### src/rtl/hazard_ctrl.sv
// hazard_ctrl: pipeline hazard unit with shadow E/M/W state, stall/flush/forward logic and stall counter.
module hazard_ctrl (
    input  logic        CLK,
    input  logic        reset,
    input  logic [4:0]  RsD,
    input  logic [4:0]  RtD,
    input  logic [4:0]  WriteRegD,
    input  logic        RegWriteD,
    input  logic        MemtoRegD,
    input  logic        BranchD,
    input  logic        JumpRegD,
    input  logic        PCSrcD,
    output logic        StallF,
    output logic        StallD,
    output logic        FlushD,
    output logic        FlushE,
    output logic        ForwardAD,
    output logic        ForwardBD,
    output logic [1:0]  ForwardAE,
    output logic [1:0]  ForwardBE,
    output logic [15:0] StallCnt
);
    logic [4:0]  rs_e_q, rt_e_q, wr_e_q, wr_m_q, wr_w_q;
    logic [4:0]  rs_e_d, rt_e_d, wr_e_d, wr_m_d, wr_w_d;
    logic        rw_e_q, mtr_e_q, rw_m_q, mtr_m_q, rw_w_q;
    logic        rw_e_d, mtr_e_d, rw_m_d, mtr_m_d, rw_w_d;
    logic [15:0] cnt_q, cnt_d;
    logic        e_rs, e_rt, m_rs, m_rt, lwstall, branchstall, stall;

    // Register 0 is hardwired, so a write to it never creates a dependency.
    function automatic logic hit(input logic [4:0] src, input logic [4:0] wr, input logic rw);
        return rw && src != 5'd0 && src == wr;
    endfunction

    assign e_rs        = hit(RsD, wr_e_q, rw_e_q);
    assign e_rt        = hit(RtD, wr_e_q, rw_e_q);
    assign m_rs        = hit(RsD, wr_m_q, rw_m_q);
    assign m_rt        = hit(RtD, wr_m_q, rw_m_q);
    assign lwstall     = mtr_e_q && (e_rs || e_rt);
    assign branchstall = (BranchD && (e_rs || e_rt || (mtr_m_q && (m_rs || m_rt))))
                      || (JumpRegD && (e_rs || (mtr_m_q && m_rs)));
    assign stall       = lwstall || branchstall;

    assign StallF    = stall;
    assign StallD    = stall;
    assign FlushE    = stall;
    assign FlushD    = (PCSrcD || JumpRegD) && !stall;
    assign ForwardAD = m_rs;
    assign ForwardBD = m_rt;
    assign ForwardAE = hit(rs_e_q, wr_m_q, rw_m_q) ? 2'b10 : hit(rs_e_q, wr_w_q, rw_w_q) ? 2'b01 : 2'b00;
    assign ForwardBE = hit(rt_e_q, wr_m_q, rw_m_q) ? 2'b10 : hit(rt_e_q, wr_w_q, rw_w_q) ? 2'b01 : 2'b00;
    assign StallCnt  = cnt_q;

    always_comb begin
        rs_e_d  = stall ? 5'd0 : RsD;
        rt_e_d  = stall ? 5'd0 : RtD;
        wr_e_d  = stall ? 5'd0 : WriteRegD;
        rw_e_d  = stall ? 1'b0 : RegWriteD;
        mtr_e_d = stall ? 1'b0 : MemtoRegD;
        wr_m_d  = wr_e_q;
        rw_m_d  = rw_e_q;
        mtr_m_d = mtr_e_q;
        wr_w_d  = wr_m_q;
        rw_w_d  = rw_m_q;
        cnt_d   = (stall && cnt_q != 16'hFFFF) ? cnt_q + 16'd1 : cnt_q;
    end

    always_ff @(posedge CLK) begin
        if (reset) begin
            rs_e_q  <= 5'd0;
            rt_e_q  <= 5'd0;
            wr_e_q  <= 5'd0;
            rw_e_q  <= 1'b0;
            mtr_e_q <= 1'b0;
            wr_m_q  <= 5'd0;
            rw_m_q  <= 1'b0;
            mtr_m_q <= 1'b0;
            wr_w_q  <= 5'd0;
            rw_w_q  <= 1'b0;
            cnt_q   <= 16'd0;
        end else begin
            rs_e_q  <= rs_e_d;
            rt_e_q  <= rt_e_d;
            wr_e_q  <= wr_e_d;
            rw_e_q  <= rw_e_d;
            mtr_e_q <= mtr_e_d;
            wr_m_q  <= wr_m_d;
            rw_m_q  <= rw_m_d;
            mtr_m_q <= mtr_m_d;
            wr_w_q  <= wr_w_d;
            rw_w_q  <= rw_w_d;
            cnt_q   <= cnt_d;
        end
    end
endmodule

### config.mk
export PLATFORM = asap7
export DESIGN_NAME = hazard_ctrl
export DESIGN_NICKNAME = d
export VERILOG_FILES = /design/src/rtl/hazard_ctrl.sv
export SDC_FILE = /design/constraint.sdc
export NUM_CORES = 1
export LEC_CHECK = 0
export BUFFER_PORTS_ARGS = -buffer_cell BUFx2_ASAP7_75t_R
export CAP_MARGIN = 0
export CORE_ASPECT_RATIO = 0.8
export CORE_MARGIN = 2
export CORE_UTILIZATION = 60
export CORNER = BC
export CTS_CLUSTER_SIZE = 25
export DETAILED_ROUTE_END_ITERATION = 8
export PLACE_DENSITY = 0.94
export SETUP_SLACK_MARGIN = 40.0
export SYNTH_ARGS = -nofsm -noshare
export SYNTH_HDL_FRONTEND = slang
export SYNTH_SLANG_ARGS = --single-unit
export TNS_END_PERCENT = 30
### constraint.sdc
# times in ps, capacitances in fF
create_clock -name CLK -period 590 [get_ports CLK]
set_input_delay 118 -clock CLK [delete_from_list [all_inputs] [get_ports CLK]]
set_output_delay 118 -clock CLK [all_outputs]
set_load 0.5 [all_outputs]
### asap7_excerpts/config.mk
# Some lines of asap7/config.mk
# The design's config.mk overrides what is set with ?=.
export DONT_USE_CELLS          = *x1p*_ASAP7* *xp*_ASAP7*
export DONT_USE_CELLS          += SDF* ICG*
export MIN_ROUTING_LAYER       ?= M2
export MIN_CLK_ROUTING_LAYER   ?= M4
export MAX_ROUTING_LAYER       ?= M7
### asap7_excerpts/tech.lef
# Some lines of asap7/lef/asap7_tech_1x_201209.lef
LAYER M1
  TYPE ROUTING ;
  DIRECTION VERTICAL ;
  PITCH 0.036 ;
  WIDTH 0.018 ;
END M1
LAYER M2
  TYPE ROUTING ;
  DIRECTION HORIZONTAL ;
  WIDTH 0.018 ;
  PITCH 0.045 0.036 ;
END M2
LAYER M3
  TYPE ROUTING ;
  DIRECTION VERTICAL ;
  PITCH 0.036 ;
  WIDTH 0.018 ;
END M3
LAYER M4
  TYPE ROUTING ;
  DIRECTION HORIZONTAL ;
  PITCH 0.048 ;
  WIDTH 0.024 ;
END M4
LAYER M5
  TYPE ROUTING ;
  DIRECTION VERTICAL ;
  PITCH 0.048 ;
  WIDTH 0.024 ;
END M5
LAYER M6
  TYPE ROUTING ;
  DIRECTION HORIZONTAL ;
  PITCH 0.064 ;
  WIDTH 0.032 ;
END M6
LAYER M7
  TYPE ROUTING ;
  DIRECTION VERTICAL ;
  PITCH 0.064 ;
  WIDTH 0.032 ;
  TYPE ROUTING ;
  DIRECTION VERTICAL ;
END M7
# Some lines of asap7/lef/asap7sc7p5t_28_R_1x_220121a.lef
SITE asap7sc7p5t
  CLASS CORE ;
  SIZE 0.054 BY 0.270 ;
END asap7sc7p5t
### asap7_excerpts/setRC.tcl
# Some lines of asap7/setRC.tcl
# kohm/um and fF/um, for estimates until the routed wires are extracted.
set_layer_rc -layer M2 -resistance 4.62311E-02 -capacitance 1.84542E-01
set_layer_rc -layer M3 -resistance 3.63251E-02 -capacitance 1.53955E-01
set_layer_rc -layer M4 -resistance 2.03083E-02 -capacitance 1.89434E-01
set_layer_rc -layer M5 -resistance 1.93005E-02 -capacitance 1.71593E-01
set_layer_rc -layer M6 -resistance 1.18619E-02 -capacitance 1.76146E-01
set_layer_rc -layer M7 -resistance 1.25311E-02 -capacitance 1.47030E-01
set_wire_rc -signal -resistance 3.23151E-02 -capacitance 1.73323E-01
set_wire_rc -clock -resistance 5.13971E-02 -capacitance 1.44549E-01
### asap7_excerpts/cells.lib
/* Excerpt of the cell library that the flow read, with its values unchanged. It holds, for a
   selection of cell families, the type with the most total area after synthesis of the first run.
   It also covers part of the worst setup path after layout of the first run. Some of that path's
   arcs have their delay table, with only the index points near the path's slews and loads. Of an
   arc's conditions, only those that set its delay on the path are kept. Units and nominal
   conditions, the same in each file, are given once. Everything else is left out. */
/* asap7/lib/NLDM/asap7sc7p5t_AO_RVT_FF_nldm_211120.lib.gz */
library (asap7sc7p5t_AO_RVT_FF_nldm_211120) {
  delay_model : table_lookup;
  capacitive_load_unit (1,ff);
  leakage_power_unit : "1pW";
  time_unit : "1ps";
  voltage_unit : "1V";
  nom_temperature : 0;
  nom_voltage : 0.77;
  operating_conditions (PVT_0P77V_0C) {
    process : 1;
    temperature : 0;
    voltage : 0.77;
  }
  lu_table_template (delay_template_7x7_x1) {
    variable_1 : input_net_transition;
    variable_2 : total_output_net_capacitance;
  }
  cell (AO32x1_ASAP7_75t_R) {
    area : 0.11664;
    pin (Y) {
      direction : output;
      function : "(A1 * A2 * A3) + (B1 * B2)";
      timing () {
        related_pin : "B1";
        timing_sense : positive_unate;
        timing_type : combinational;
        when : "(A1 * A2 * !A3 * B2)";
        cell_fall (delay_template_7x7_x1) {
          index_1 ("5, 10");
          index_2 ("1.44, 2.88");
          values ( \
            "22.8672, 26.9813", \
            "24.1981, 28.2935" \
          );
        }
      }
    }
    pin (A1) {
      direction : input;
      capacitance : 0.555933;
      rise_capacitance : 0.551033;
      fall_capacitance : 0.555933;
    }
    pin (A2) {
      direction : input;
      capacitance : 0.469737;
      rise_capacitance : 0.469737;
      fall_capacitance : 0.466388;
    }
    pin (A3) {
      direction : input;
      capacitance : 0.517448;
      rise_capacitance : 0.517448;
      fall_capacitance : 0.513832;
    }
    pin (B1) {
      direction : input;
      capacitance : 0.485909;
      rise_capacitance : 0.485159;
      fall_capacitance : 0.485909;
    }
    pin (B2) {
      direction : input;
      capacitance : 0.443089;
      rise_capacitance : 0.443089;
      fall_capacitance : 0.437955;
    }
  }
}
/* asap7/lib/NLDM/asap7sc7p5t_INVBUF_RVT_FF_nldm_220122.lib.gz */
library (asap7sc7p5t_INVBUF_RVT_FF_nldm_211120) {
  lu_table_template (delay_template_7x7_x1) {
    variable_1 : input_net_transition;
    variable_2 : total_output_net_capacitance;
  }
  cell (BUFx2_ASAP7_75t_R) {
    area : 0.0729;
    pin (Y) {
      direction : output;
      function : "A";
      timing () {
        related_pin : "A";
        timing_sense : positive_unate;
        timing_type : combinational;
        cell_rise (delay_template_7x7_x1) {
          index_1 ("5, 10, 20");
          index_2 ("1.44, 2.88");
          values ( \
            "12.833, 15.1458", \
            "14.375, 16.6819", \
            "17.1077, 19.4002" \
          );
        }
      }
    }
    pin (A) {
      direction : input;
      capacitance : 0.577042;
      rise_capacitance : 0.577042;
      fall_capacitance : 0.576706;
    }
  }
}
/* asap7/lib/NLDM/asap7sc7p5t_OA_RVT_FF_nldm_211120.lib.gz */
library (asap7sc7p5t_OA_RVT_FF_nldm_211120) {
  lu_table_template (delay_template_7x7_x1) {
    variable_1 : input_net_transition;
    variable_2 : total_output_net_capacitance;
  }
  cell (OA21x2_ASAP7_75t_R) {
    area : 0.10206;
    pin (Y) {
      direction : output;
      function : "(A1 * B) + (A2 * B)";
      timing () {
        related_pin : "B";
        timing_sense : positive_unate;
        timing_type : combinational;
        when : "(A1 * !A2)";
        cell_rise (delay_template_7x7_x1) {
          index_1 ("80, 160");
          index_2 ("1.44, 2.88");
          values ( \
            "25.7161, 28.3808", \
            "31.0501, 33.8855" \
          );
        }
      }
    }
    pin (A1) {
      direction : input;
      capacitance : 0.618357;
      rise_capacitance : 0.61012;
      fall_capacitance : 0.618357;
    }
    pin (A2) {
      direction : input;
      capacitance : 0.64849;
      rise_capacitance : 0.64849;
      fall_capacitance : 0.648421;
    }
    pin (B) {
      direction : input;
      capacitance : 0.636321;
      rise_capacitance : 0.636321;
      fall_capacitance : 0.629252;
    }
  }
}
/* asap7/lib/NLDM/asap7sc7p5t_SIMPLE_RVT_FF_nldm_211120.lib.gz */
library (asap7sc7p5t_SIMPLE_RVT_FF_nldm_250407) {
  lu_table_template (delay_template_7x7) {
    variable_1 : input_net_transition;
    variable_2 : total_output_net_capacitance;
  }
  cell (AND3x1_ASAP7_75t_R) {
    area : 0.08748;
    cell_leakage_power : 64.4823;
    leakage_power () {
      value : 64.4823;
    }
    pin (Y) {
      direction : output;
      function : "(A * B * C)";
    }
    pin (A) {
      direction : input;
      capacitance : 0.653322;
      rise_capacitance : 0.652422;
      fall_capacitance : 0.653322;
    }
    pin (B) {
      direction : input;
      capacitance : 0.612447;
      rise_capacitance : 0.612447;
      fall_capacitance : 0.601276;
    }
    pin (C) {
      direction : input;
      capacitance : 0.645417;
      rise_capacitance : 0.645417;
      fall_capacitance : 0.633478;
    }
  }
  cell (AND5x1_ASAP7_75t_R) {
    area : 0.11664;
    pin (Y) {
      direction : output;
      function : "(A * B * C * D * E)";
      timing () {
        related_pin : "E";
        timing_sense : positive_unate;
        timing_type : combinational;
        cell_fall (delay_template_7x7) {
          index_1 ("5, 10, 20");
          index_2 ("5.76, 11.52");
          values ( \
            "28.9746, 42.4572", \
            "30.6769, 44.174", \
            "34.0795, 47.5632" \
          );
        }
      }
    }
    pin (A) {
      direction : input;
      capacitance : 0.565781;
      rise_capacitance : 0.563914;
      fall_capacitance : 0.565781;
    }
    pin (B) {
      direction : input;
      capacitance : 0.521039;
      rise_capacitance : 0.521039;
      fall_capacitance : 0.510908;
    }
    pin (C) {
      direction : input;
      capacitance : 0.519626;
      rise_capacitance : 0.519626;
      fall_capacitance : 0.508592;
    }
    pin (D) {
      direction : input;
      capacitance : 0.519304;
      rise_capacitance : 0.519304;
      fall_capacitance : 0.507665;
    }
    pin (E) {
      direction : input;
      capacitance : 0.560405;
      rise_capacitance : 0.560405;
      fall_capacitance : 0.547897;
    }
  }
  cell (NOR2x1_ASAP7_75t_R) {
    area : 0.08748;
    cell_leakage_power : 45.8729;
    leakage_power () {
      value : 45.8729;
    }
    pin (Y) {
      direction : output;
      function : "(!A * !B)";
      timing () {
        related_pin : "A";
        timing_sense : negative_unate;
        timing_type : combinational;
        cell_rise (delay_template_7x7) {
          index_1 ("5, 10, 20");
          index_2 ("11.52, 23.04, 46.08");
          values ( \
            "34.6269, 64.0376, 122.84", \
            "35.9857, 65.4102, 124.214", \
            "38.4751, 67.9067, 126.715" \
          );
        }
      }
    }
    pin (A) {
      direction : input;
      capacitance : 1.08944;
      rise_capacitance : 1.05275;
      fall_capacitance : 1.08944;
    }
    pin (B) {
      direction : input;
      capacitance : 1.10419;
      rise_capacitance : 1.10419;
      fall_capacitance : 1.10223;
    }
  }
  cell (OR5x1_ASAP7_75t_R) {
    area : 0.11664;
    pin (Y) {
      direction : output;
      function : "(A) + (B) + (C) + (D) + (E)";
      timing () {
        related_pin : "E";
        timing_sense : positive_unate;
        timing_type : combinational;
        cell_fall (delay_template_7x7) {
          index_1 ("10, 20, 40");
          index_2 ("0.72, 1.44, 2.88");
          values ( \
            "32.3439, 35.5111, 40.6736", \
            "33.7983, 36.968, 42.1233", \
            "36.176, 39.3605, 44.5211" \
          );
        }
      }
    }
    pin (A) {
      direction : input;
      capacitance : 0.56734;
      rise_capacitance : 0.56734;
      fall_capacitance : 0.565436;
    }
    pin (B) {
      direction : input;
      capacitance : 0.522478;
      rise_capacitance : 0.511084;
      fall_capacitance : 0.522478;
    }
    pin (C) {
      direction : input;
      capacitance : 0.520474;
      rise_capacitance : 0.508527;
      fall_capacitance : 0.520474;
    }
    pin (D) {
      direction : input;
      capacitance : 0.52088;
      rise_capacitance : 0.508005;
      fall_capacitance : 0.52088;
    }
    pin (E) {
      direction : input;
      capacitance : 0.561649;
      rise_capacitance : 0.547954;
      fall_capacitance : 0.561649;
    }
  }
  cell (XOR2x2_ASAP7_75t_R) {
    area : 0.16038;
    cell_leakage_power : 157.72;
    leakage_power () {
      value : 157.72;
    }
    pin (Y) {
      direction : output;
      function : "(A * !B) + (!A * B)";
    }
    pin (A) {
      direction : input;
      capacitance : 0.995826;
      rise_capacitance : 0.918719;
      fall_capacitance : 0.995826;
    }
    pin (B) {
      direction : input;
      capacitance : 1.08174;
      rise_capacitance : 1.08174;
      fall_capacitance : 1.0752;
    }
  }
}
/* asap7/lib/NLDM/asap7sc7p5t_SEQ_RVT_FF_nldm_220123.lib */
library (asap7sc7p5t_SEQ_RVT_FF_nldm_220123) {
  cell (DFFHQNx1_ASAP7_75t_R) {
    area : 0.2916;
    leakage_power () {
      value : 150.698;
    }
    pin (QN) {
      direction : output;
      function : "IQN";
    }
    pin (CLK) {
      direction : input;
      capacitance : 0.52201;
      rise_capacitance : 0.517449;
      fall_capacitance : 0.52201;
    }
    pin (D) {
      direction : input;
      capacitance : 0.62135;
      rise_capacitance : 0.62135;
      fall_capacitance : 0.619256;
    }
    ff (IQN,IQNN) {
      clocked_on : "CLK";
      next_state : "!D";
    }
  }
}
Word-level counts from Yosys, hierarchy flattened
Cells that the tools add are included.
{"block": "classes", "eq_ne": 9, "mux": 4, "reduce_logical": 36, "n_addsub": 1}
{"op": "$eq 5x5->1", "count": 8}
{"op": "$logic_and 1x1->1", "count": 23}
{"op": "$reduce_bool 5->1", "count": 4}
{"op": "$add 16x1->16 const B", "count": 1}
{"op": "$ne 16x16->1 const B", "count": 1}
{"op": "$logic_or 1x1->1", "count": 7}
{"op": "$mux 2", "count": 2}
{"op": "$mux 1", "count": 2}
{"op": "$reduce_or 2->1", "count": 1}
{"op": "$logic_not 1->1", "count": 1}
{"block": "totals", "reg_bits": 46, "word_cells": 61, "out_inout_bits": 26, "in_bits": 22}

Longest topological paths before layout
Gate-level depths: netlist of the first run.
{"block": "logic_depth", "depth_word": 11, "mapped_depth": 9, "mapped_depth_nobuf": 8}

Least setup slack after synthesis of the first run
No wires, ideal clock.
{"block": "synth_path", "path_kind": "input port to output port", "from": "input port RsD[4]", "to": "output port FlushD", "stages": 7, "arrival_time_ps": 287.2, "required_time_ps": 472.0, "path_buffers": 1, "slack_ps": 184.8, "cell_sequence": "OR5x1 > AND5x1 > AO32x1 > AO32x1 > NOR2x1 > BUFx2 > OA21x2"}
{"block": "synth_via", "elab_chain_len": 11, "word_cells_on_any_way": 20, "cone_classes": "eq/ne: 2; reduce/logical: 18"}
{"element": "start, declared", "line_no": "5", "rtl": "input logic [4:0] RsD,"}
{"element": "$reduce_bool 5->1", "line_no": "32", "rtl": "return rw && src != 5'd0 && src == wr;"}
{"element": "$logic_and 1x1->1 (2 in a row)", "line_no": "32"}
{"element": "$logic_or 1x1->1", "line_no": "40", "rtl": "assign branchstall = (BranchD && (e_rs || e_rt || (mtr_m_q && (m_rs || m_rt))))"}
{"element": "$logic_and 1x1->1", "line_no": "40"}
{"element": "$logic_or 1x1->1", "line_no": "40"}
{"element": "$logic_and 1x1->1", "line_no": "40"}
{"element": "$logic_or 1x1->1", "line_no": "41", "rtl": "|| (JumpRegD && (e_rs || (mtr_m_q && m_rs)));"}
{"element": "$logic_or 1x1->1 (*)", "line_no": "42", "rtl": "assign stall = lwstall || branchstall;"}
{"element": "$logic_not 1->1 (*)", "line_no": "47", "rtl": "assign FlushD = (PCSrcD || JumpRegD) && !stall;"}
{"element": "$logic_and 1x1->1 (*)", "line_no": "47"}
{"element": "end, declared", "line_no": "15", "rtl": "output logic FlushD,"}
Mark *: on every way between the ends. The rest lies on a longest branch, timed or not.

Worst setup path in the final report of the first run
Same ends and word-level chain as after synthesis.

Use of the excerpt's cells after synthesis of the first run
{"cell": "DFFHQNx1", "count": 46, "area_um2": 13.414}
{"cell": "XOR2x2", "count": 30, "area_um2": 4.811}
{"cell": "NOR2x1", "count": 20, "area_um2": 1.750}
{"cell": "AND3x1", "count": 17, "area_um2": 1.487}
{"cell": "OA21x2", "count": 11, "area_um2": 1.123}
{"cell": "AND5x1", "count": 7, "area_um2": 0.816}
{"cell": "OR5x1", "count": 7, "area_um2": 0.816}
{"cell": "BUFx2", "count": 11, "area_um2": 0.802}
{"cell": "AO32x1", "count": 2, "area_um2": 0.233}
{"cell": "types not in the excerpt (20)", "count": 99, "area_um2": 9.054}
{"cell": "total", "count": 250, "area_um2": 34.307}

Slew, load and delay along the final worst setup path of the first run
With extracted wires. A load is pins plus wire; the timer also models wire resistance, so a delay can differ from the table's value at that load.
{"block": "layout_launch", "path_kind": "input port to output port", "port_arrival_ps": 118.0}
{"cell": "BUFx2", "pins": "A -> Y", "edge_in_out": "fall -> fall", "input_wire_delay_ps": 0.1, "in_slew_ps": 0.3, "output_load_fF": 4.29, "arc_delay_ps": 15.5}
{"cell": "OR5x1", "pins": "E -> Y", "edge_in_out": "fall -> fall", "input_wire_delay_ps": 0.7, "in_slew_ps": 15.0, "output_load_fF": 1.34, "arc_delay_ps": 35.8}
{"cell": "AND5x1", "pins": "E -> Y", "edge_in_out": "fall -> fall", "input_wire_delay_ps": 0.1, "in_slew_ps": 14.7, "output_load_fF": 2.04, "arc_delay_ps": 23.5}
{"cell": "AO32x1", "pins": "A3 -> Y", "edge_in_out": "fall -> fall", "input_wire_delay_ps": 0.2, "in_slew_ps": 13.4, "output_load_fF": 0.61, "arc_delay_ps": 23.4}
{"cell": "AO32x1", "pins": "B1 -> Y", "edge_in_out": "fall -> fall", "input_wire_delay_ps": 0.1, "in_slew_ps": 8.1, "output_load_fF": 1.89, "arc_delay_ps": 24.9}
{"cell": "NOR2x1", "pins": "A -> Y", "edge_in_out": "fall -> rise", "input_wire_delay_ps": 0.1, "in_slew_ps": 14.5, "output_load_fF": 14.00, "arc_delay_ps": 42.8}
{"cell": "OA21x2", "pins": "B -> Y", "edge_in_out": "rise -> rise", "input_wire_delay_ps": 1.5, "in_slew_ps": 87.3, "output_load_fF": 0.61, "arc_delay_ps": 24.7}
{"cell": "BUFx2", "pins": "A -> Y", "edge_in_out": "rise -> rise", "input_wire_delay_ps": 0.0, "in_slew_ps": 7.8, "output_load_fF": 0.67, "arc_delay_ps": 12.5}
{"block": "layout_path_end", "arrival_time_ps": 323.9, "required_time_ps": 472.0, "slack_ps": 148.1}

==> impl_metrics.py, run 1 <==
metrics = {
    "global_route": {
        "grt_max_degree": 25,
        "grtUsageTotal_pct": 6.27,
        "grt_overflow_total": 0,
        "grt_pass1_wl_mm": 1.07,
        "grt_pass1_vias": 2259,
    },
    "worst_setup_path": {
        "critPathMaxStageDelay_ps": 43,
        "cp.required_ps": 472,
        "r2r_cells": 8,
        "worst_path_max_delay_cell": "NOR2x1",
        "worstReg2RegEnd": "StallCnt[2]",
        "start_kind": "input port",
        "timing.rr.start": "wr_m_q[2]",
        "worstPathMaxFanout": 17,
        "worstPathBufferInverterCount": 2,
        "path_cells": "BUFx2 > OR5x1 > AND5x1 > AO32x1 > AO32x1 > NOR2x1 > OA21x2 > BUFx2",
        "cp.arrival_ps": 324,
        "critPathCaptureType": "output port",
        "reg2reg_slack_ps": 278,
        "critical_path_class": "input port to output port",
        "crit_family": "simple AND/OR/NAND/NOR gates",
    },
    "yosys": {
        "synthArstFlopShare_pct": 0,
        "yosys_most_used_dff": "DFFHQNx1",
        "syn-cell-area_um2": 34.3,
        "ys_top_cells_by_area": "DFFHQNx1, XOR2x2, NOR2x1, AND3x1, OR4x1",
        "synth_commonest_cells": "DFFHQNx1, XOR2x2, INVx1",
        "synth_top_area_share_pct": 39.1,
        "synth_seq_area_share_pct": 39.1,
        "yosysMostFrequentCell": "DFFHQNx1",
        "yosysTopAreaCell": "DFFHQNx1",
        "synth_area_per_cell_um2": 0.137,
        "synth-seq-cells": 46,
        "synth_warnings": 1,
        "yosysUniqueCellTypes": 29,
        "syn-instance-count": 250,
        "syn-num-nets": 272,
    },
    "place": {
        "placedCellCount": 333,
        "place_congestion": 0.548,
        "portBuffers": 47,
        "dpl_cell_area_um2": 38.2,
        "dp_hpwl_um": 526,
    },
    "timing": {
        "hold_violations": 0,
        "clock_skew_ps": 3.99,
        "relSlewSlack_pct": 61.1,
        "min_period_ps": 442,
        "rsz0062_at_grt": "no",
        "clock.fmax_mhz": 2260,
        "slew_viol_final": 0,
        "worst_pin_slew_ps": 124,
        "setup_violations": 0,
        "timing.final.crit_share_pct": 74.9,
        "timing.setup.tns_ps": 0,
    },
    "clock_network": {
        "cts-htree-levels": 2,
        "cts_tree": "built",
        "clockBufferDepth": 2,
        "cts-buffers-inserted": 5,
        "cts_setup_buffers": 0,
        "ctsHoldBuffers": 0,
        "root_buffer": "BUFx2",
        "cts_sinks": 46,
        "clkLatencyLatePin_ps": 40,
        "clk_pin_slew_ps": 30,
        "post_cts_resized": 0,
    },
    "routing": {
        "vias": 2392,
        "routed_wl_um": 664,
        "via_per_inst": 7.01,
        "dr.pass1.iters": 4,
        "wl_m3_um": 321,
        "drc_errors": 0,
        "wl_per_cell_um": 1.95,
        "drtAntennaViolNets": 0,
        "routed-wl-m4_um": 69,
        "drtIter0Drc": 70,
        "wl_m2_um": 228,
    },
    "finish": {
        "syn2layout_area_growth_pct": 14.7,
        "fin_nets": 314,
        "final_core_util_pct": 72.5,
        "final_layout_size_suffix_gt1_share_pct": 38.2,
        "instances_no_fill": 341,
        "post-route-cell-area_um2": 39.3,
        "diodes": 0,
    },
    "power": {
        "p_per_area_mw_per_mm2": 6210,
        "pwr-share-seq_pct": 51.3,
        "netSwitchingFraction_pct": 22.7,
        "power_switching_mw": 0.0556,
        "combPwrFrac_pct": 12.7,
        "power.total_mw": 0.244,
        "clockPowerShare_pct": 36.0,
        "p_int_mw": 0.189,
        "leakage_nw": 24.9,
        "vdd_drop_max_uv": 2670,
    },
    "hold_path": {
        "min_to": "mtr_m_q",
        "hold_path_depth": 1,
        "hp-start": "mtr_e_q",
        "hold_path.class": "flip-flop to flip-flop",
    },
    "die": {
        "die_h_um": 10.8,
        "start_util_pct": 63.3,
        "die_w_um": 12.5,
        "dieArea_um2": 134,
        "num_rows": 24,
        "coreArea_um2": 54.2,
        "io_pins": 48,
    },
    "outcome": {
        "status": "finished, final reports clean",
    },
    "run": {
        "cap_viol_max_count": 0,
    },
}
## layer usage
| layer | GRT usage, % | vias up | part of all wire (%) |
|---|---|---|---|
| M4 | 2.39 | 45 | 10 |
| M7 | 0 | - | 0 |
| M5 | 2.87 | 0 | 6.8 |
| M2 | 12.6 | 1227 | 34 |
| M1 | - | 951 | - |
| M3 | 12.6 | 169 | 48 |
| M6 | 0 | 0 | 0 |
## through the flow
step / hold WS, ps / worst slack [ps]
floorplan: 36.0 / 185
global placement: 36.7 / 151
detailed placement: 37.8 / 150
CTS: 35.9 / 150
global route: 38.3 / 142
finish: 34.9 / 148
## worst reg2reg max path, stage by stage, from the launching register on
cell and delay, ps:
DFFHQNx1 59, XOR2x2 32, AND5x1 33, AO22x1 20, AO32x1 21, NOR2x1 41
BUFx3 41, OR5x1 43, AOI21x1 10
## worst max-delay path by stage
| stage | startpoint | to | slack, ps | cells after the start |
|---|---|---|---|---|
| after detailed placement | RsD[4] | FlushD | 150 | 8 |
| after floorplan | RsD[4] | FlushD | 185 | 7 |
| after global routing | RsD[4] | FlushD | 142 | 8 |
| after global placement | RsD[1] | FlushD | 151 | 8 |
| final | RsD[4] | FlushD | 148 | 8 |
| after CTS | RsD[4] | FlushD | 150 | 8 |
## power groups by stage
stage | clock network (mW) | logic (mW) | registers [mW]
after floorplan | 0 | 0.0254 | 0.128
after global placement | 0 | 0.0305 | 0.130
after detailed placement | 0 | 0.0308 | 0.130
after CTS | 0.0882 | 0.0309 | 0.125
after global routing | 0.0912 | 0.0321 | 0.126
final | 0.0881 | 0.0310 | 0.125
## cell families (layout without fill, tap and decap cells)
group / after synthesis / after routing / share of synthesized area (%)
xor+xnor: 33 / 33 / 15.5
flops: 46 / 46 / 39.1
simple gates: 82 / 82 / 22.9
compound gates: 47 / 47 / 15.8
buf+inv: 42 / 85 / 6.76
## cell type report
cell class                      instances  area (um2)
Multi-Input combinational cell        162        18.6
Inverter                               29        1.28
Clock buffer                            8        1.15
Fill cell                             273        14.9
Tap cell                               48        1.40
Timing Repair Buffer                   48        3.51
Sequential cell                        46        13.4
## state kept, by name (all words and copies together) (netlist names)
signal / cells
wr_w_q: 5
StallCnt: 16
rw_m_q: 1
rw_w_q: 1
mtr_e_q: 1
rw_e_q: 1
mtr_m_q: 1
wr_m_q: 5
rs_e_q: 5
rt_e_q: 5
wr_e_q: 5
## placed cells by master (no fill, tap or decap), types with 3 or more instances in the layout
cell type   n
AND3x2      3
BUFx2      52
OAI21x1     6
OA211x2     3
AND3x1     17
DFFHQNx1   46
AO21x1      8
OR3x1       6
OR5x1       7
INVx1      28
AND5x1      7
XOR2x2     30
OR4x1      13
AOI21x1     9
OR2x2       3
AOI211x1    4
OA21x2     11
AO22x1      3
NOR2x1     20
(Power assumes the default switching activity.)
==> run 2, diff against run 1 <==
--- a/config.mk
+++ b/config.mk
@@ -9,11 +9,11 @@
 export CAP_MARGIN = 0
 export CORE_ASPECT_RATIO = 0.8
 export CORE_MARGIN = 2
-export CORE_UTILIZATION = 60
+export CORE_UTILIZATION = 56
 export CORNER = BC
 export CTS_CLUSTER_SIZE = 25
 export DETAILED_ROUTE_END_ITERATION = 8
-export PLACE_DENSITY = 0.94
+export PLACE_DENSITY = 0.89
 export SETUP_SLACK_MARGIN = 40.0
 export SYNTH_ARGS = -nofsm -noshare
 export SYNTH_HDL_FRONTEND = slang
==> constraint.sdc (replaced) <==
# times in ps, capacitances in fF
create_clock -name CLK -period 410 [get_ports CLK]
set_input_delay 82 -clock CLK [delete_from_list [all_inputs] [get_ports CLK]]
set_output_delay 82 -clock CLK [all_outputs]
set_load 0.5 [all_outputs]
==> impl_metrics.py, run 2 (same netlist as run 1, synthesis figures left out) <==
metrics = {
    "worst_setup_path": {
        "cp.required_ps": 328,
        "crit_family": "flip-flops",
        "worst_path_max_delay_cell": "DFFHQNx1",
        "critPathCaptureType": "output port",
        "r2r_cells": 7,
        "worstPathBufferInverterCount": 1,
        "path_cells": "XOR2x2 > AND5x1 > AO22x1 > AO32x1 > NOR2x1 > OA21x2 > BUFx2",
        "cp.arrival_ps": 257,
        "cp.depth": 7,
        "start_kind": "flip-flop",
        "critPathMaxStageDelay_ps": 62,
        "worstPathMaxFanout": 6,
        "critical_path_class": "flip-flop to output port",
    },
    "routing": {
        "wl_m3_um": 300,
        "top_layer_used": "M5",
        "wl_per_cell_um": 1.92,
        "drtIter0Drc": 90,
        "routed_wl_um": 660,
        "via_per_inst": 6.94,
        "wl_m2_um": 256,
        "dr.pass1.iters": 2,
        "drc_errors": 0,
        "routed-wl-m4_um": 67,
        "vias": 2387,
        "drtAntennaViolNets": 0,
    },
    "finish": {
        "final_layout_size_suffix_gt1_share_pct": 38.4,
        "diodes": 0,
        "final_common_cell": "BUFx2",
        "final_cell_mix": "BUFx2, DFFHQNx1, XOR2x2",
        "instances_no_fill": 344,
        "post-route-cell-area_um2": 39.4,
        "largest_reg_flops": 16,
        "syn2layout_area_growth_pct": 14.7,
        "fin_nets": 315,
    },
    "global_route": {
        "grt_pass1_vias": 2235,
        "grt_overflow_total": 0,
        "grt_max_degree": 25,
        "grtUsageTotal_pct": 5.78,
        "grt_pass1_wl_mm": 1.07,
    },
    "clock_network": {
        "cts_tree": "built",
        "clkLatencyLatePin_ps": 43,
        "post_cts_resized": 0,
        "clk_pin_slew_ps": 36,
        "cts_setup_buffers": 0,
        "ctsHoldBuffers": 0,
        "cts-buffers-inserted": 5,
        "clockBufferDepth": 2,
        "cts_sinks": 46,
        "cts-htree-levels": 2,
        "root_buffer": "BUFx2",
    },
    "place": {
        "place_congestion": 0.565,
        "dpl_cell_area_um2": 38.3,
        "portBuffers": 47,
        "dp_slack_ps": 76.4,
        "dp_hpwl_um": 521,
        "placedCellCount": 336,
    },
    "timing": {
        "worst_pin_slew_ps": 130,
        "setup_violations": 0,
        "slew_viol_final": 0,
        "rsz0062_at_grt": "no",
        "relSlewSlack_pct": 59.3,
        "timing.setup.tns_ps": 0,
        "clock_skew_ps": 5.03,
        "setup_slack_ps": 71.0,
        "hold_violations": 0,
        "clock.fmax_mhz": 2950,
        "min_period_ps": 339,
        "timing.final.crit_share_pct": 82.7,
    },
    "power": {
        "vdd_drop_max_uv": 3030,
        "power.total_mw": 0.342,
        "leakage_nw": 24.9,
        "p_per_area_mw_per_mm2": 8690,
    },
    "outcome": {
        "status": "finished, final reports clean",
    },
    "die": {
        "coreArea_um2": 58.7,
        "start_util_pct": 58.5,
        "dieArea_um2": 140,
        "die_w_um": 12.8,
        "die_h_um": 11,
        "num_rows": 25,
        "io_pins": 48,
    },
    "run": {
        "cap_viol_max_count": 0,
    },
    "hold_path": {
        "hold_path.class": "flip-flop to flip-flop",
        "hold_path_depth": 1,
    },
}
==> run 2: worst paths after layout <==
| check | start | endpoint | slack (ps) |
|---|---|---|---|
| worst min register to register | mtr_e_q | mtr_m_q | 40 |
| worst max-delay path | wr_m_q[1] | FlushD | 71 |
| worst min-delay path | mtr_e_q | mtr_m_q | 40 |
| worst max register to register | StallCnt[1] | StallCnt[9] | 126 |
==> run 2: power breakdown <==
part | switching [mW] | leakage (nW) | internal, mW
logic | 0.0169 | 16.6 | 0.0278
clock network | 0.0626 | 0.853 | 0.0542
registers | 0.00775 | 7.48 | 0.173
==> run 2: final cells by class <==
| cell class | count | area (um2) |
|---|---|---|
| Multi-Input combinational cell | 162 | 18.6 |
| Tap cell | 50 | 1.46 |
| Clock buffer | 6 | 0.802 |
| Sequential cell | 46 | 13.4 |
| Timing Repair Buffer | 49 | 3.60 |
| Clock inverter | 2 | 0.219 |
| Fill cell | 282 | 19.3 |
| Inverter | 29 | 1.28 |
==> run 2: through the flow <==
step                      hold WS, ps  utilization [%]
after floorplan                  36.0                -
after global placement           36.6             65.3
after detailed placement         37.6             65.3
after global routing             41.1             67.1
after CTS                        39.7             67.1
final                            39.7             67.1
==> run 2: metal layers <==
layer / global-route usage, % / vias up
M5: 2.25 / 0
M6: 0 / 0
M7: 0 / -
M1: - / 954
M2: 12.6 / 1255
M3: 10.7 / 143
M4: 2.64 / 35
==> run 3, diff against run 2 <==
--- a/config.mk
+++ b/config.mk
@@ -9,11 +9,11 @@
 export CAP_MARGIN = 0
 export CORE_ASPECT_RATIO = 0.8
 export CORE_MARGIN = 2
-export CORE_UTILIZATION = 56
+export CORE_UTILIZATION = 51
 export CORNER = BC
 export CTS_CLUSTER_SIZE = 25
 export DETAILED_ROUTE_END_ITERATION = 8
-export PLACE_DENSITY = 0.89
+export PLACE_DENSITY = 0.86
 export SETUP_SLACK_MARGIN = 40.0
 export SYNTH_ARGS = -nofsm -noshare
 export SYNTH_HDL_FRONTEND = slang
==> constraint.sdc (replaced) <==
# times in ps, capacitances in fF
create_clock -name CLK -period 290 [get_ports CLK]
set_input_delay 58 -clock CLK [delete_from_list [all_inputs] [get_ports CLK]]
set_output_delay 58 -clock CLK [all_outputs]
set_load 0.5 [all_outputs]
==> impl_metrics.py, run 3 (same netlist as run 1, synthesis figures left out) <==
metrics = {
    "timing": {
        "setup_violations": 1,
        "worst_pin_slew_ps": 124,
        "hold_violations": 0,
        "clock_skew_ps": 4.64,
        "clock.fmax_mhz": 3420,
        "min_period_ps": 293,
        "setup_slack_ps": -2.60,
        "slew_viol_final": 0,
        "timing.final.crit_share_pct": 101,
        "relSlewSlack_pct": 61.2,
        "rsz0062_at_grt": "yes",
    },
    "finish": {
        "largest_reg_flops": 16,
        "final_layout_size_suffix_gt1_share_pct": 44.9,
        "syn2layout_area_growth_pct": 21.6,
        "fillers": 302,
        "final_common_cell": "BUFx2",
        "multi_input_area_um2": 19.2,
        "regArea_um2": 13.5,
        "final_cell_mix": "BUFx2, DFFHQNx1, XOR2x2",
        "post-route-cell-area_um2": 41.7,
        "diodes": 0,
        "fin_nets": 335,
    },
    "routing": {
        "drtAntennaViolNets": 0,
        "vias": 2500,
        "drc_errors": 0,
        "via_per_inst": 6.83,
        "wl_m2_um": 251,
        "wl_per_cell_um": 1.90,
        "routed_wl_um": 696,
        "wl_m3_um": 339,
        "drtIter0Drc": 38,
        "dr.pass1.iters": 2,
        "routed-wl-m4_um": 66,
    },
    "worst_setup_path": {
        "r2r_cells": 7,
        "start_kind": "flip-flop",
        "path_cells": "XOR2x2 > AND5x2 > AO32x1 > AO32x1 > NOR2x2 > OA21x2 > BUFx3",
        "worst_path_max_delay_cell": "DFFHQNx2",
        "cp_common_cell": "AO32x1",
        "timing.rr.start": "StallCnt[3]",
        "worstReg2RegEnd": "StallCnt[2]",
        "crit_family": "compound AO/OA/AOI/OAI gates",
        "cp.required_ps": 232,
        "critical_path_class": "flip-flop to output port",
        "worstPathMaxFanout": 3,
        "critPathCaptureType": "output port",
        "worstPathBufferInverterCount": 1,
        "critPathMaxStageDelay_ps": 51,
        "crit_start": "wr_m_q[2]",
        "reg2reg_slack_ps": 25,
        "cp.arrival_ps": 235,
    },
    "global_route": {
        "grt_overflow_total": 0,
        "grt_pass1_wl_mm": 1.09,
        "grt_max_degree": 35,
        "grtUsageTotal_pct": 5.56,
        "grt_pass1_vias": 2269,
    },
    "power": {
        "p_int_mw": 0.325,
        "power_switching_mw": 0.118,
        "pwr-share-seq_pct": 57.2,
        "p_per_area_mw_per_mm2": 10600,
        "combPwrFrac_pct": 16.4,
        "clockPowerShare_pct": 26.4,
        "leakage_nw": 28.0,
        "netSwitchingFraction_pct": 26.6,
        "vdd_drop_max_uv": 2950,
    },
    "hold_path": {
        "min_to": "wr_e_q[3]",
        "hold_path.class": "input port to flip-flop",
        "hold_path_depth": 2,
        "hp-start": "WriteRegD[3]",
    },
    "place": {
        "portBuffers": 47,
        "dp_hpwl_um": 509,
        "dp_slack_ps": 9.87,
        "dpl_cell_area_um2": 38.9,
        "place_congestion": 0.555,
    },
    "die": {
        "die_w_um": 13.2,
        "coreArea_um2": 63.7,
        "die_h_um": 11.3,
        "num_rows": 26,
        "dieArea_um2": 149,
        "io_pins": 48,
        "start_util_pct": 53.9,
    },
    "clock_network": {
        "cts_tree": "built",
        "clk_pin_slew_ps": 31,
        "clockBufferDepth": 2,
        "cts_sinks": 46,
        "ctsHoldBuffers": 0,
        "cts-htree-levels": 2,
        "cts-buffers-inserted": 5,
        "root_buffer": "BUFx2",
        "clkLatencyLatePin_ps": 42,
    },
    "outcome": {
        "status": "finished, violations left",
        "violations": "negative setup slack",
    },
    "run": {
        "cap_viol_max_count": 0,
    },
}
==> run 3: cell types whose count changed in the layout (fill, tap and decap cells not counted), sizes merged <==
cell and delta:
BUF +20
==> run 3: what timing repair did <==
action                                  in CTS  in global routing
pin swaps                                   23                 11
setup buffers                                8                  7
endpoints found under the setup margin      25                 24
resized for setup                           15                  1
==> run 3: per-layer routing <==
| metal | share of wire, % | track usage, % |
|---|---|---|
| M6 | 0 | 0 |
| M4 | 9.5 | 1.72 |
| M7 | 0 | 0 |
| M2 | 36 | 11.7 |
| M5 | 5.6 | 2.45 |
| M3 | 49 | 11.1 |
==> run 3: final cells by class <==
| type | instances | share of cell area, % |
|---|---|---|
| Multi-Input combinational cell | 162 | 45.9 |
| Sequential cell | 46 | 32.3 |
| Timing Repair Buffer | 69 | 13.6 |
| Tap cell | 52 | 3.63 |
| Inverter | 29 | 3.07 |
| Clock buffer | 6 | 1.15 |
| Clock inverter | 2 | 0.349 |
==> run 3: per-stage QoR <==
step | utilization [%] | hold WS [ps] | setup TNS (ps) | instances | power (mW)
floorplan | - | 36.0 | 0 | 250 | 0.313
global placement | 61.1 | 36.7 | 0 | 343 | 0.327
detailed placement | 61.1 | 37.4 | 0 | 343 | 0.328
CTS | 64.5 | 22.7 | -1.91 | 359 | 0.442
global route | 65.5 | 21.3 | -22.8 | 366 | 0.452
finish | 65.5 | 23.0 | -2.60 | 366 | 0.442
==> run 3: worst max path at each step <==
stage | endpoint | slack [ps] | cells after the start
after floorplan | FlushD | 23 | 7
after CTS | FlushD | -2 | 7
after global routing | FlushD | -8 | 7
after global placement | FlushD | 11 | 8
after detailed placement | FlushD | 10 | 8
final | FlushD | -3 | 7
==> run 3: power by group through the flow <==
| stage | logic [mW] | registers, mW | clock network [mW] |
|---|---|---|---|
| after global routing | 0.0748 | 0.254 | 0.124 |
| after floorplan | 0.0520 | 0.261 | 0 |
| after CTS | 0.0711 | 0.253 | 0.118 |
| final | 0.0725 | 0.253 | 0.117 |
| after detailed placement | 0.0654 | 0.263 | 0 |
| after global placement | 0.0649 | 0.263 | 0 |
